<file path="src/rtl/mem_pkg.sv">
// Shared definitions for the single-port-memory FIFO: default widths and
// the per-cycle memory grant encoding.
package mem_pkg;

   localparam int unsigned MEM_DATA_WIDTH = 2;
   localparam int unsigned MEM_ADDR_WIDTH = 2;

   typedef enum logic [1:0] {
      GNT_NONE = 2'd0,
      GNT_WR   = 2'd1,
      GNT_RD   = 2'd2
   } grant_e;

endpackage : mem_pkg

</file>
<file path="src/rtl/mem_fifo_ctrl.sv">
// Valid/ready FIFO built on a single-port memory with one-cycle read latency;
// one access per cycle, round-robin between write and read.
module mem_fifo_ctrl
   import mem_pkg::*;
#(
   parameter int unsigned DATA_WIDTH = MEM_DATA_WIDTH,
   parameter int unsigned ADDR_WIDTH = MEM_ADDR_WIDTH
) (
   input  logic                  clk,
   input  logic                  rst,
   input  logic                  in_valid,
   output logic                  in_ready,
   input  logic [DATA_WIDTH-1:0] in_data,
   output logic                  out_valid,
   input  logic                  out_ready,
   output logic [DATA_WIDTH-1:0] out_data,
   output logic                  mem_wr,
   output logic                  mem_re,
   output logic [ADDR_WIDTH-1:0] mem_addr,
   output logic [DATA_WIDTH-1:0] mem_din,
   input  logic [DATA_WIDTH-1:0] mem_dout
);

   localparam int unsigned DEPTH = 1 << ADDR_WIDTH;
   localparam int unsigned CNT_W = ADDR_WIDTH + 1;

   logic [ADDR_WIDTH-1:0] wptr_q, wptr_d;
   logic [ADDR_WIDTH-1:0] rptr_q, rptr_d;
   logic [CNT_W-1:0]      count_q, count_d;
   logic                  rd_pend_q, rd_pend_d;
   logic                  out_valid_q, out_valid_d;
   logic [DATA_WIDTH-1:0] out_data_q, out_data_d;
   logic                  last_wr_q, last_wr_d;

   logic   rd_elig;
   logic   wr_go;
   logic   rd_go;
   grant_e grant;

   // Arbitration: a read is only issued when the output register is free,
   // so the memory dout can always be captured the cycle after mem_re.
   always_comb begin
      rd_elig  = (count_q != '0) && !rd_pend_q && !out_valid_q;
      in_ready = (count_q != CNT_W'(DEPTH)) && !(rd_elig && last_wr_q) && !rst;
      wr_go    = in_valid && in_ready;
      rd_go    = rd_elig && !wr_go && !rst;

      if (wr_go) begin
         grant = GNT_WR;
      end else if (rd_go) begin
         grant = GNT_RD;
      end else begin
         grant = GNT_NONE;
      end

      mem_wr   = wr_go;
      mem_re   = rd_go;
      mem_addr = wr_go ? wptr_q : rptr_q;
      mem_din  = in_data;
   end

   // Next-state for pointers, occupancy and the output register.
   always_comb begin
      wptr_d      = wptr_q;
      rptr_d      = rptr_q;
      count_d     = count_q;
      rd_pend_d   = rd_pend_q;
      out_valid_d = out_valid_q;
      out_data_d  = out_data_q;
      last_wr_d   = last_wr_q;

      if (rd_pend_q) begin
         out_data_d  = mem_dout;
         out_valid_d = 1'b1;
         rd_pend_d   = 1'b0;
      end else if (out_valid_q && out_ready) begin
         out_valid_d = 1'b0;
      end

      case (grant)
         GNT_WR: begin
            wptr_d    = wptr_q + ADDR_WIDTH'(1);
            count_d   = count_q + CNT_W'(1);
            last_wr_d = 1'b1;
         end
         GNT_RD: begin
            rptr_d    = rptr_q + ADDR_WIDTH'(1);
            count_d   = count_q - CNT_W'(1);
            rd_pend_d = 1'b1;
            last_wr_d = 1'b0;
         end
         default: begin
         end
      endcase
   end

   always_ff @(posedge clk) begin
      if (rst) begin
         wptr_q      <= '0;
         rptr_q      <= '0;
         count_q     <= '0;
         rd_pend_q   <= 1'b0;
         out_valid_q <= 1'b0;
         out_data_q  <= '0;
         last_wr_q   <= 1'b0;
      end else begin
         wptr_q      <= wptr_d;
         rptr_q      <= rptr_d;
         count_q     <= count_d;
         rd_pend_q   <= rd_pend_d;
         out_valid_q <= out_valid_d;
         out_data_q  <= out_data_d;
         last_wr_q   <= last_wr_d;
      end
   end

   assign out_valid = out_valid_q;
   assign out_data  = out_data_q;

endmodule : mem_fifo_ctrl
</file>
<file path="config.mk">
export PLATFORM = ihp-sg13g2
export DESIGN_NAME = mem_fifo_ctrl
export DESIGN_NICKNAME = d
export VERILOG_FILES = /design/src/rtl/mem_pkg.sv /design/src/rtl/mem_fifo_ctrl.sv
export SDC_FILE = /design/constraint.sdc
export NUM_CORES = 1
export LEC_CHECK = 0
export BUFFER_PORTS_ARGS = -buffer_cell sg13g2_buf_2
export CAP_MARGIN = 20
export CORE_AREA = 20 20 83 86
export DETAILED_ROUTE_END_ITERATION = 6
export DIE_AREA = 0 0 103 106
export HOLD_SLACK_MARGIN = 0.15
export PLACE_DENSITY_LB_ADDON = 0.08
export SYNTH_ARGS = -nofsm -noshare
export SYNTH_HDL_FRONTEND = slang
export SYNTH_SLANG_ARGS = --single-unit
</file>
<file path="constraint.sdc">
create_clock -name clk -period 1.2 [get_ports clk]
set_input_delay 0 -clock clk [delete_from_list [all_inputs] [get_ports clk]]
set_output_delay 0 -clock clk [all_outputs]
set_load 0.03 [all_outputs]
</file>
; Yosys cells after proc, flatten, opt, wreduce, memory -nomap -nowiden
; Index checks and enable logic that the tools add are counted.
[classes]
addsub = 4
n_eq_ne = 3
n_mux = 8
n_reduce_logical = 17
[ops]
columns = operator, n
row1 = $logic_and A1 B1 Y1, 9
row2 = $mux W2, 3
row3 = $pmux W3 S2, 1
row4 = $logic_not A1 Y1, 5
row5 = $add A2 B1 Y2 const B, 2
row6 = $reduce_bool A2 Y1, 2
row7 = $add A3 B1 Y3 const B, 1
row8 = $mux W1, 3
row9 = $ne A3 B3 Y1 const B, 1
row10 = $reduce_bool A3 Y1, 1
row11 = $sub A3 B1 Y3 const B, 1
row12 = $eq A2 B1 Y1 const B, 1
row13 = $eq A2 B2 Y1 const B, 1
row14 = $pmux W1 S2, 1
[totals]
regBits = 12
input_bits = 8
output_inout_bits = 10

; Longest topological paths before layout
; Gate-level depths: netlist (run 1).
[depth]
word_depth = 15
depth_mapped = 6
mapped_depth_nobuf = 4

; Least setup slack after synthesis (run 1)
; No wires, ideal clock.
[synth_timing]
path_kind = register -> register
startpoint = register out_valid_q, in the netlist out_valid
endpoint = register rptr_q[1]
arrival_time_ns = 0.872
required_time_ns = 1.078
path_slack_ns = 0.206
stages_incl_launch_ff = 6
n_path_buf = 1
period_less_slack_ns = 0.994
cell_sequence = dfrbpq_1 > nor2_1 > nand3_1 > buf_8 > a21oi_1 > mux2_1
[synth_via]
elab_chain_len = 13
[synth_rtl]
columns = item, line_no
row1 = "start, declared", mem_fifo_ctrl.sv:31  ; logic out_valid_q, out_valid_d;
row2 = "start signal, assigned", mem_fifo_ctrl.sv:111  ; out_valid_q <= out_valid_d;
row3 = $logic_not A1 Y1 *, mem_fifo_ctrl.sv:43  ; rd_elig = (count_q != '0) && !rd_pend_q && !out_valid_q;
row4 = $logic_and A1 B1 Y1 *, mem_fifo_ctrl.sv:43
row5 = $logic_and A1 B1 Y1, mem_fifo_ctrl.sv:44  ; in_ready = (count_q != CNT_W'(DEPTH)) && !(rd_elig && last_wr_q) && !rst;
row6 = $logic_not A1 Y1, mem_fifo_ctrl.sv:44
row7 = $logic_and A1 B1 Y1 (2 in a row), mem_fifo_ctrl.sv:44
row8 = $logic_and A1 B1 Y1, mem_fifo_ctrl.sv:45  ; wr_go = in_valid && in_ready;
row9 = $logic_not A1 Y1, mem_fifo_ctrl.sv:46  ; rd_go = rd_elig && !wr_go && !rst;
row10 = $logic_and A1 B1 Y1 (2 in a row), mem_fifo_ctrl.sv:46
row11 = $mux W2, mem_fifo_ctrl.sv:50  ; end else if (rd_go) begin
row12 = $mux W2 *, mem_fifo_ctrl.sv:48  ; if (wr_go) begin
row13 = $eq A2 B2 Y1 *, mem_fifo_ctrl.sv:80  ; case (grant)
row14 = "end signal, assigned", mem_fifo_ctrl.sv:108  ; rptr_q <= rptr_d;
row15 = "end, declared", mem_fifo_ctrl.sv:28  ; logic [ADDR_WIDTH-1:0] rptr_q, rptr_d;
; Mark *: on every way between the ends. The rest lies on a longest branch, timed or not.
; A chain may end at the register's enable or synchronous reset.

; Worst setup path after layout (run 1)
[layout_timing]
startpoint = register count_q[1]
endpoint = output port mem_addr[1]
[layout_via]
elab_chain_len = 9
elab_cells_between_ends = 10
cone_classes = 1 x eq/ne / 1 x mux / 8 x reduce/logical
[layout_rtl]
columns = item, line_no
row1 = "start, declared", mem_fifo_ctrl.sv:29  ; logic [CNT_W-1:0] count_q, count_d;
row2 = "start signal, assigned", mem_fifo_ctrl.sv:109  ; count_q <= count_d;
row3 = $reduce_bool A3 Y1, mem_fifo_ctrl.sv:43
row4 = $logic_and A1 B1 Y1 (2 in a row), mem_fifo_ctrl.sv:43
row5 = $logic_and A1 B1 Y1, mem_fifo_ctrl.sv:44
row6 = $logic_not A1 Y1, mem_fifo_ctrl.sv:44
row7 = $logic_and A1 B1 Y1 * (2 in a row), mem_fifo_ctrl.sv:44
row8 = $logic_and A1 B1 Y1 *, mem_fifo_ctrl.sv:45
row9 = $mux W2 *, mem_fifo_ctrl.sv:58  ; mem_addr = wr_go ? wptr_q : rptr_q;
row10 = "end, declared", mem_fifo_ctrl.sv:19  ; output logic [ADDR_WIDTH-1:0] mem_addr,
; Marks and branches as above.

==> qor.txt, run 1 <==
clock skew: 0.00168 ns
fill count: 247
TritonCTS clock tree: done
critical path's top delay family: simple AND/OR/NAND/NOR gates
Final Cycle Share: 94.5%
Area growth, synth to finish: 27.3%
setup TNS: 0 ns
Critical Path AT: 1.13 ns
routability congestion estimate: 0.458
VDD IR-drop max: 0.00344 V
hold wc startpoint: in_valid
chip width: 103 um
Port Buffers: 13
detailed-route via count: 662
Post-DRT Antenna Nets: 0
worst r2r src: rd_pend_q
sequence of cells on the critical path: or2_1 > o21ai_1 > nor2_2 > mux2_1 > buf_2
CTS Root Cell: buf_2
Initial DRC Count: 28
setup violators final: 0
global route overflow: 0
H-tree lvl count: 1
Final Critical Period: 1.13 ns
RR Endpoint: rptr_q[1]
initial core utilization: 35.5%
Layout Nets: 133
Hold/Removal Path Class: in -> reg
CP max stage delay: 0.23 ns
max-slew violations: 0
TritonCTS buffer count: 3
vias in the first global route: 635
initial antenna violation count: 0
synthesized area: 1340 um^2
CTS Buffer Depth: 2
measured slew at the worst slew-check pin: 0.226 ns
Register Area: 591 um^2
Sink Count: 12
Taps Inserted: 0
drt wl/cell: 21.5 um
f_max: 0.881 GHz
CP Capture Type: output port
WHS Path Cells: 3
Synth area leader: dfrbpq_1
drt drc: 0
Worst-path clk slew: 0.07 ns
run status: complete, no violations
Synth cell types: 27
CP Max Fanout: 8
max-fanout violation count: 0
Synth Area per Inst: 16.0 um^2
footprint of the multi-input gates: 635 um^2
share of layout cells above drive strength 1: 18.7%
Hold Crit Endpoint: rd_pend_q
share of the synthesized area in the top cell type: 43.8%
# IOs: 18
Final Hold Vio Count: 0
total of max-cap violations: 0
DPL Wire Length: 1860 um
overall routed net length: 2650 um
Rel. slew slack: 91.0%
die area: 10900 um^2
CP Class: reg -> out
crit start category: flop
global-route wire length before repair: 3980 um
Buf+Inv Stages, Crit Path: 1
Core Region: 3770 um^2
Crit path required time: 1.20 ns
vias per cell: 5.38
die height: 106 um
Pre-antenna DRT Iters: 4
power consumption: 1.44 mW
Worst-Skew Late Latency: 0.17 ns
PD cells: 844 nW/um^2
Area contributors post-synth: dfrbpq_1 (44%), mux2_1 (6.8%), a21oi_1 (6.1%)
flops & latches, synth: 12
Synth Instances: 84
Seq/Total Area, Yosys: 43.8%
Worst R2R Path Depth: 5
gr usage total: 3.45%
largest net degree at the start of global routing: 9
r2r setup slk: 0.11 ns
Static Leak: 133 nW
utilization after layout: 45.2%
row count: 16
Syn. warnings: 1
number of diodes: 0
Slowest-stage cell, CP: dfrbpq_2
[layout by cell type, fill, tap and decap left out]
master         count
or3_1              2
nor4_2             1
nor2_1             8
nand2b_2           1
a221oi_1           1
nor3_1             4
buf_1              8
tiehi             12
nor4_1             1
a21oi_1            9
dfrbpq_2           2
nand3b_1           2
o21ai_1            5
and3_1             2
or2_1              2
nand3_1            3
dlygate4sd3_1     10
a22oi_1            1
dfrbpq_1          10
nand2b_1           5
nor2_2             1
buf_2             16
mux2_1             5
inv_1              5
nor2b_1            3
a21oi_2            1
nand2_1            2
and4_2             1
[synthesized netlist by cell type (all sizes together)]
cell type / number
a21oi: 10
a221oi: 1
a22oi: 1
and3: 2
and4: 1
buf: 6
dfrbpq: 12
inv: 5
mux2: 5
nand2: 2
nand2b: 6
nand3: 3
nand3b: 2
nor2: 9
nor2b: 3
nor3: 4
nor4: 2
o21ai: 5
or2: 2
or3: 2
tiehi: 1
[through the flow]
stage               instance area, um^2  hold slack [ns]  setup WS [ns]  std cells
floorplan                          1420            0.106          0.206         95
global placement                   1490         0.000120          0.178        107
detailed placement                 1490         0.000120          0.137        107
CTS                                1680            0.152         0.0419        120
global route                       1710            0.158        -0.0115        123
finish                             1710            0.149         0.0655        123
[worst max path at each step]
| stage | from | to | cells after the start |
|---|---|---|---|
| after detailed placement | rd_pend_q | rptr_q[1] | 4 |
| after global routing | count_q[1] | mem_addr[1] | 5 |
| after global placement | rd_pend_q | rptr_q[1] | 4 |
| after CTS | count_q[1] | mem_addr[1] | 5 |
| final | count_q[1] | mem_addr[1] | 5 |
| after floorplan | out_valid | rptr_q[1] | 5 |
[cell families after synthesis]
logic type | count (synthesis) | share of synthesized area (%)
AND/OR/NAND/NOR | 38 | 28.1
AO/OA/AOI/OAI | 17 | 12.4
flip-flops | 12 | 43.8
other | 1 | 0.541
buffers and inverters | 11 | 8.25
multiplexers | 5 | 6.77
[layout make-up]
type | count | area share [%]
inverter | 5 | 1.59
timing repair buffer | 31 | 19.9
clock buffer | 3 | 1.59
tie | 12 | 5.10
multi-input combinational | 60 | 37.2
sequential | 12 | 34.6
[power breakdown]
group          switching, mW  internal [mW]
sequential            0.0777          0.677
clock                 0.0821         0.0502
combinational          0.277          0.277
[flip-flops by register name, indices dropped and copies added (netlist names)]
register and cells:
count_q 3, last_wr_q 1, out_data 2, out_valid 1
rd_pend_q 1, rptr_q 2, wptr_q 2
[tightest hold or removal path, delay by kind of cell]
kind / cells / cell delay, ns
AND/OR/NAND/NOR: 2 / 0.21
buffers and inverters: 1 / 0.07
[layer usage]
metal / part of all wire, % / GRT usage [%] / wire length (um)
Metal4: 3.4 / 0.460 / 91
Metal5: 0 / 0 / 0
Metal2: 58 / 9.38 / 1550
Metal3: 38 / 4.74 / 1010
[what timing repair did]
item,4_1_cts,5_1_grt
setup buffers,0,3
gates resized for setup,0,2
setup endpoints to repair,0,2
hold endpoints to repair,9,0
hold buffers,10,0
Note: power is estimated with default switching activity, not from simulation.
==> run 2: changes to the inputs <==
--- a/config.mk
+++ b/config.mk
@@ -5,11 +5,11 @@
 export SDC_FILE = /design/constraint.sdc
 export NUM_CORES = 1
 export LEC_CHECK = 0
-export BUFFER_PORTS_ARGS = -buffer_cell sg13g2_buf_2
 export CAP_MARGIN = 20
 export CORE_AREA = 20 20 83 86
 export DETAILED_ROUTE_END_ITERATION = 6
 export DIE_AREA = 0 0 103 106
+export DONT_BUFFER_PORTS = 1
 export HOLD_SLACK_MARGIN = 0.15
 export PLACE_DENSITY_LB_ADDON = 0.08
 export SYNTH_ARGS = -nofsm -noshare
==> run 2 against run 1 <==
Effect of this change:
- the run now ends with negative hold slack unresolved
- worst hold slack got worse by 0.27 ns
- design area fell by 0.74%
- sequential share of layout area increased by 0.26 points
- final cell count is the same
- sequential power barely moved
- setup slack gained 0.030 ns
- core utilization fell by 0.34 points
- die area is the same
- critical endpoint is now count_q[1]
- largest cell class unchanged
==> qor.txt, run 2 (same netlist as run 1, synthesis figures left out) <==
Post-DRT Antenna Nets: 0 (unchanged)
TritonCTS clock tree: done
NetSw: 0.432 mW (-1.0%)
Critical Path AT: 1.12 ns (about the same)
Pre-antenna DRT Iters: 3 (-1)
post-route setup slack: 0.0953 ns (+0.0298 ns)
# IOs: 18 (unchanged)
Core Region: 3770 um^2 (unchanged)
Rel. slew slack: 91.6% (+0.55 points)
Post-CTS Hold Buffers: 11 (+1)
CP Max Fanout: 8 (unchanged)
setup TNS: 0 ns (unchanged)
number of diodes: 0 (unchanged)
Layout Nets: 133 (unchanged)
overall routed net length: 2450 um (-7.4%)
clock share of power: 8.7% (-0.5 points)
fill count: 242 (-2.0%)
CP Capture Type: flop
grt Metal4 use: 0% (-0.46 points)
DP Worst Slack: 0.161 ns (+0.0244 ns)
CP Class: reg -> reg
hold wc startpoint: rst
drt drc: 0 (unchanged)
run status: finished with violations
GRT Metal2 Usage: 8.60% (-0.78 points)
CTS Root Cell: buf_2
Area growth, synth to finish: 26.4%
die height: 106 um (unchanged)
WHS Path Cells: 1 (-2)
grt Metal3 use: 4.94% (+0.20 points)
Worst-path clk slew: 0.07 ns (about the same)
Hold Crit Endpoint: rptr_q[0]
switching part of the total power: 29.2% (-1.1 points)
max-slew violations: 0 (unchanged)
detailed-route via count: 644 (-2.7%)
violations in the final reports: negative hold slack
Logic pwr share: 40.4% (+2.0 points)
global route hottest layer: Metal2
worst r2r src: count_q[0]
share of layout cells above drive strength 1: 8.94% (-9.8 points)
Final Critical Period: 1.10 ns (-0.0298 ns)
f_max: 0.905 GHz (+2.7%)
row count: 16 (unchanged)
CTS Buffer Depth: 2 (unchanged)
Worst R2R Path Depth: 5 (unchanged)
Hold/Removal Path Class: in -> reg
crit start category: flop
Taps Inserted: 0 (unchanged)
global-route wire length before repair: 3900 um (-2.0%)
internal cell power: 1.05 mW (+4.3%)
r2r setup slk: 0.1 ns (about the same)
vias in the first global route: 647 (+1.9%)
RSZ-0062 raised after global routing: yes
Placed Instances: 99 (-7.5%)
Worst-Skew Late Latency: 0.17 ns (about the same)
RR Endpoint: count_q[1]
VDD IR-drop max: 0.0105 V (+210%)
chip width: 103 um (unchanged)
largest net degree at the start of global routing: 19 (+10)
Biggest register: count_q
Initial DRC Count: 36 (+29%)
most frequent cells in the layout: buf_1 (19), tiehi (12), dlygate4sd3_1 (11), dfrbpq_1 (10), a21oi_1 (9)
measured slew at the worst slew-check pin: 0.212 ns (-0.0139 ns)
routability congestion estimate: 0.457 (about the same)
Static Leak: 136 nW (+2.2%)
Min Hold Slack: -0.120 ns (-0.269 ns)
Crit path required time: 1.22 ns (+0.02 ns)
drt wl/cell: 19.9 um (-7.4%)
vias per cell: 5.24 (-2.7%)
max reg flops: 3 (unchanged)
sequential power share: 50.9% (-1.5 points)
TritonCTS buffer count: 3 (unchanged)
initial antenna violation count: 0 (unchanged)
clock skew: 0.00485 ns (+0.00317 ns)
commonest non-fill, non-tap cell in the layout: buf_1
gr usage total: 3.25% (-0.20 points)
PD cells: 873 nW/um^2 (+3.4%)
H-tree lvl count: 1 (unchanged)
Final Cycle Share: 92.1% (-2.5 points)
Sink Count: 12 (unchanged)
setup violators final: 0 (unchanged)
DPL Wire Length: 1790 um (-3.9%)
Port Buffers: 0 (-13)
total of max-cap violations: 0 (unchanged)
global route overflow: 0 (unchanged)
initial core utilization: 35.5% (unchanged)
Final Instance Count excl. Fillers: 123 (unchanged)
Final Hold Vio Count: 5 (+5)
utilization after layout: 44.9% (-0.34 points)
die area: 10900 um^2 (unchanged)
max-fanout violation count: 0 (unchanged)
[run 2: changes by cell type in the layout (fill, tap and decap cells not counted), sizes merged]
cell | previous run | this run
buf | 24 | 23
dlygate4sd3 | 10 | 11
[run 2: through the flow]
stage | power [mW] | instance area, um^2 | hold slack, ns
detailed placement | 1.24 | 1410 | 0.000120
global placement | 1.24 | 1410 | 0.000120
CTS | 1.44 | 1620 | -0.121
global route | 1.57 | 1690 | -0.121
finish | 1.48 | 1690 | -0.120
floorplan | 1.17 | 1420 | 0.106
[run 2: worst max-delay path: stages, from the launching register on]
cell and delay, ns:
dfrbpq_2 0.23, nor3_1 0.15, nand2b_2 0.15, buf_1 0.09, mux2_1 0.17, nor4_1 0.16
[run 2: what timing repair did]
action,CTS,global route
setup endpoints to repair,0,3
endpoints found under the hold margin,14,5
setup buffers,0,10
resized for setup,0,3
[run 2: how the worst max path moves through the flow]
| stage | slack (ns) | start | endpoint | cells after the start |
|---|---|---|---|---|
| global placement | 0.17 | count_q[0] | count_q[1] | 4 |
| detailed placement | 0.16 | count_q[0] | count_q[1] | 4 |
| CTS | 0.02 | count_q[0] | mem_addr[0] | 5 |
| finish | 0.1 | count_q[0] | count_q[1] | 5 |
| global route | -0.03 | rd_pend_q | mem_addr[0] | 5 |
| floorplan | 0.21 | out_valid | rptr_q[1] | 5 |
[run 2: cell type report]
type                       instances  area (um^2)  share of cell area [%]
inverter                           5         27.2                    1.61
clock buffer                       3         27.2                    1.61
tie                               12         87.1                    5.14
multi-input combinational         60          635                    37.5
timing repair buffer              31          327                    19.3
sequential                        12          591                    34.9
[run 2: routing by layer]
metal | routed length [um] | vias to the layer above
Metal1 | - | 365
Metal2 | 1470 | 277
Metal3 | 967 | 2
Metal4 | 10 | 0
Metal5 | 0 | -
[run 2: power by group through the flow]
stage / registers [mW] / logic (mW) / clock network, mW
after detailed placement: 0.760 / 0.479 / 0
after floorplan: 0.751 / 0.422 / 0
after CTS: 0.748 / 0.554 / 0.141
after global placement: 0.757 / 0.482 / 0
final: 0.752 / 0.598 / 0.129
after global routing: 0.762 / 0.655 / 0.155
==> run 3: changes to the inputs <==
--- a/config.mk
+++ b/config.mk
@@ -6,9 +6,11 @@
 export NUM_CORES = 1
 export LEC_CHECK = 0
 export CAP_MARGIN = 20
-export CORE_AREA = 20 20 83 86
+export CELL_PAD_IN_SITES_DETAIL_PLACEMENT = 0
+export CELL_PAD_IN_SITES_GLOBAL_PLACEMENT = 1
+export CORE_AREA = 35 35 98 101
 export DETAILED_ROUTE_END_ITERATION = 6
-export DIE_AREA = 0 0 103 106
+export DIE_AREA = 0 0 133 136
 export DONT_BUFFER_PORTS = 1
 export HOLD_SLACK_MARGIN = 0.15
 export PLACE_DENSITY_LB_ADDON = 0.08
==> run 3 against run 2 <==
Effect of this change:
- the flow still finishes with violations (negative hold slack)
- clock skew decreased by 0.0028 ns
- setup slack lost 0.0061 ns
- fmax decreased by 0.55%
- register-to-register slack hardly changed
- sequential power hardly changed
- combinational power increased by 2%
- critical endpoint is now rd_pend_q
==> qor.txt, run 3 (same netlist as run 1, synthesis figures left out) <==
gr usage total: 2.19% (-1.1 points)
detailed-route via count: 631 (-2.0%)
CP Class: reg -> reg
total of max-cap violations: 0 (unchanged)
power consumption: 1.49 mW (+0.72%)
Critical Path AT: 1.17 ns (+0.05 ns)
run status: finished with violations
Sink Count: 12 (unchanged)
initial core utilization: 35.3% (-0.27 points)
Worst-Skew Late Latency: 0.17 ns (about the same)
Biggest register: count_q
violations in the final reports: negative hold slack
Rel. slew slack: 92.5% (+0.97 points)
Routed Metal4 length: 50 um (+400%)
Final Cycle Share: 92.6% (+0.51 points)
Metal3 Wirelength: 1270 um (+31%)
Pre-antenna DRT Iters: 4 (+1)
max-slew violations: 0 (unchanged)
drt drc: 0 (unchanged)
commonest non-fill, non-tap cell in the layout: buf_1
die height: 136 um (+28%)
CP Max Fanout: 7 (-1)
Initial DRC Count: 18 (-50%)
Core Region: 3800 um^2 (+0.77%)
Post-CTS Hold Buffers: 11 (unchanged)
setup violators final: 0 (unchanged)
vias per cell: 5.39 (+3.0%)
Final Hold Vio Count: 5 (unchanged)
vias in the first global route: 668 (+3.2%)
max-fanout violation count: 0 (unchanged)
routability congestion estimate: 0.461 (+0.79%)
H-tree lvl count: 1 (unchanged)
# IOs: 18 (unchanged)
Port Buffers: 0 (unchanged)
Hold/Removal Path Class: in -> reg
PD cells: 902 nW/um^2 (+3.3%)
CTS Buffer Depth: 2 (unchanged)
most frequent cells in the layout: buf_1 (13), tiehi (12), dfrbpq_1 (11), dlygate4sd3_1 (11), a21oi_1 (9)
Taps Inserted: 0 (unchanged)
DPL Wire Length: 2010 um (+12%)
Layout Nets: 127 (-4.5%)
Crit path required time: 1.26 ns (+0.04 ns)
Post-DRT Antenna Nets: 0 (unchanged)
VDD IR-drop max: 0.00394 V (-62%)
Static Leak: 139 nW (+2.5%)
global route overflow: 0 (unchanged)
share of layout cells above drive strength 1: 10.3% (+1.3 points)
f_max: 0.900 GHz (-0.55%)
Metal2 wire length: 1510 um (+2.3%)
overall routed net length: 2830 um (+15%)
clock skew: 0.00208 ns (-0.00276 ns)
Area growth, synth to finish: 23.3%
Worst-path clk slew: 0.07 ns (about the same)
setup TNS: 0 ns (unchanged)
crit start category: flop
Final Critical Period: 1.11 ns (+0.00609 ns)
drt wl/cell: 24.2 um (+21%)
TritonCTS buffer count: 3 (unchanged)
chip width: 133 um (+29%)
RSZ-0062 raised after global routing: no
largest net degree at the start of global routing: 19 (unchanged)
die area: 18100 um^2 (+66%)
global-route wire length before repair: 4340 um (+11%)
measured slew at the worst slew-check pin: 0.187 ns (-0.0244 ns)
TritonCTS clock tree: done
number of diodes: 0 (unchanged)
max reg flops: 3 (unchanged)
CTS Root Cell: buf_2
CP Capture Type: flop
initial antenna violation count: 0 (unchanged)
Min Hold Slack: -0.119 ns (+0.00111 ns)
row count: 16 (unchanged)
-- run 3: what timing repair did --
action	CTS	global route
setup buffers	0	6
hold endpoints to repair	14	5
resized for setup	0	3
setup endpoints to repair	0	3
-- run 3: worst max-delay path, cell delays in order (launching register included) --
cell	delay, ns
dfrbpq_2	0.23
or2_1	0.16
and3_2	0.14
nor3_1	0.09
dlygate4sd3_1	0.39
-- run 3: cell type report --
type | instances | area [um^2]
Clock buffer | 3 | 27.2
Fill cell | 250 | 2150
Inverter | 5 | 27.2
Multi-Input combinational cell | 60 | 639
Sequential cell | 12 | 590
Tie cell | 12 | 87.1
Timing Repair Buffer | 25 | 283
-- run 3: metal layers --
metal / part of all wire [%] / track usage [%]
Metal2: 53 / 5.38
Metal4: 1.8 / 0
Metal3: 45 / 3.60
Metal5: 0 / 0
-- run 3: worst paths after layout --
kind | start | end | slack, ns | cells after the start
setup / recovery | count_q[0] | rd_pend_q | 0.09 | 4
hold / removal | rst | rptr_q[0] | -0.12 | 1
hold reg to reg | wptr_q[0] | wptr_q[0] | 0.33 | 2
setup reg to reg | count_q[0] | rd_pend_q | 0.09 | 4
-- run 3: power by group --
part	switching, mW	internal (mW)
clock	0.0804	0.0501
sequential	0.0775	0.675
combinational	0.292	0.315
-- run 3: through the flow --
step	util, %	instances	setup WS (ns)	area, um^2
finish	43.5	117	0.0892	1650
global route	43.5	117	0.000398	1650
CTS	42.2	111	0.0168	1600
detailed placement	36.7	97	0.152	1400
global placement	36.7	97	0.167	1400
floorplan	-	95	0.206	1420
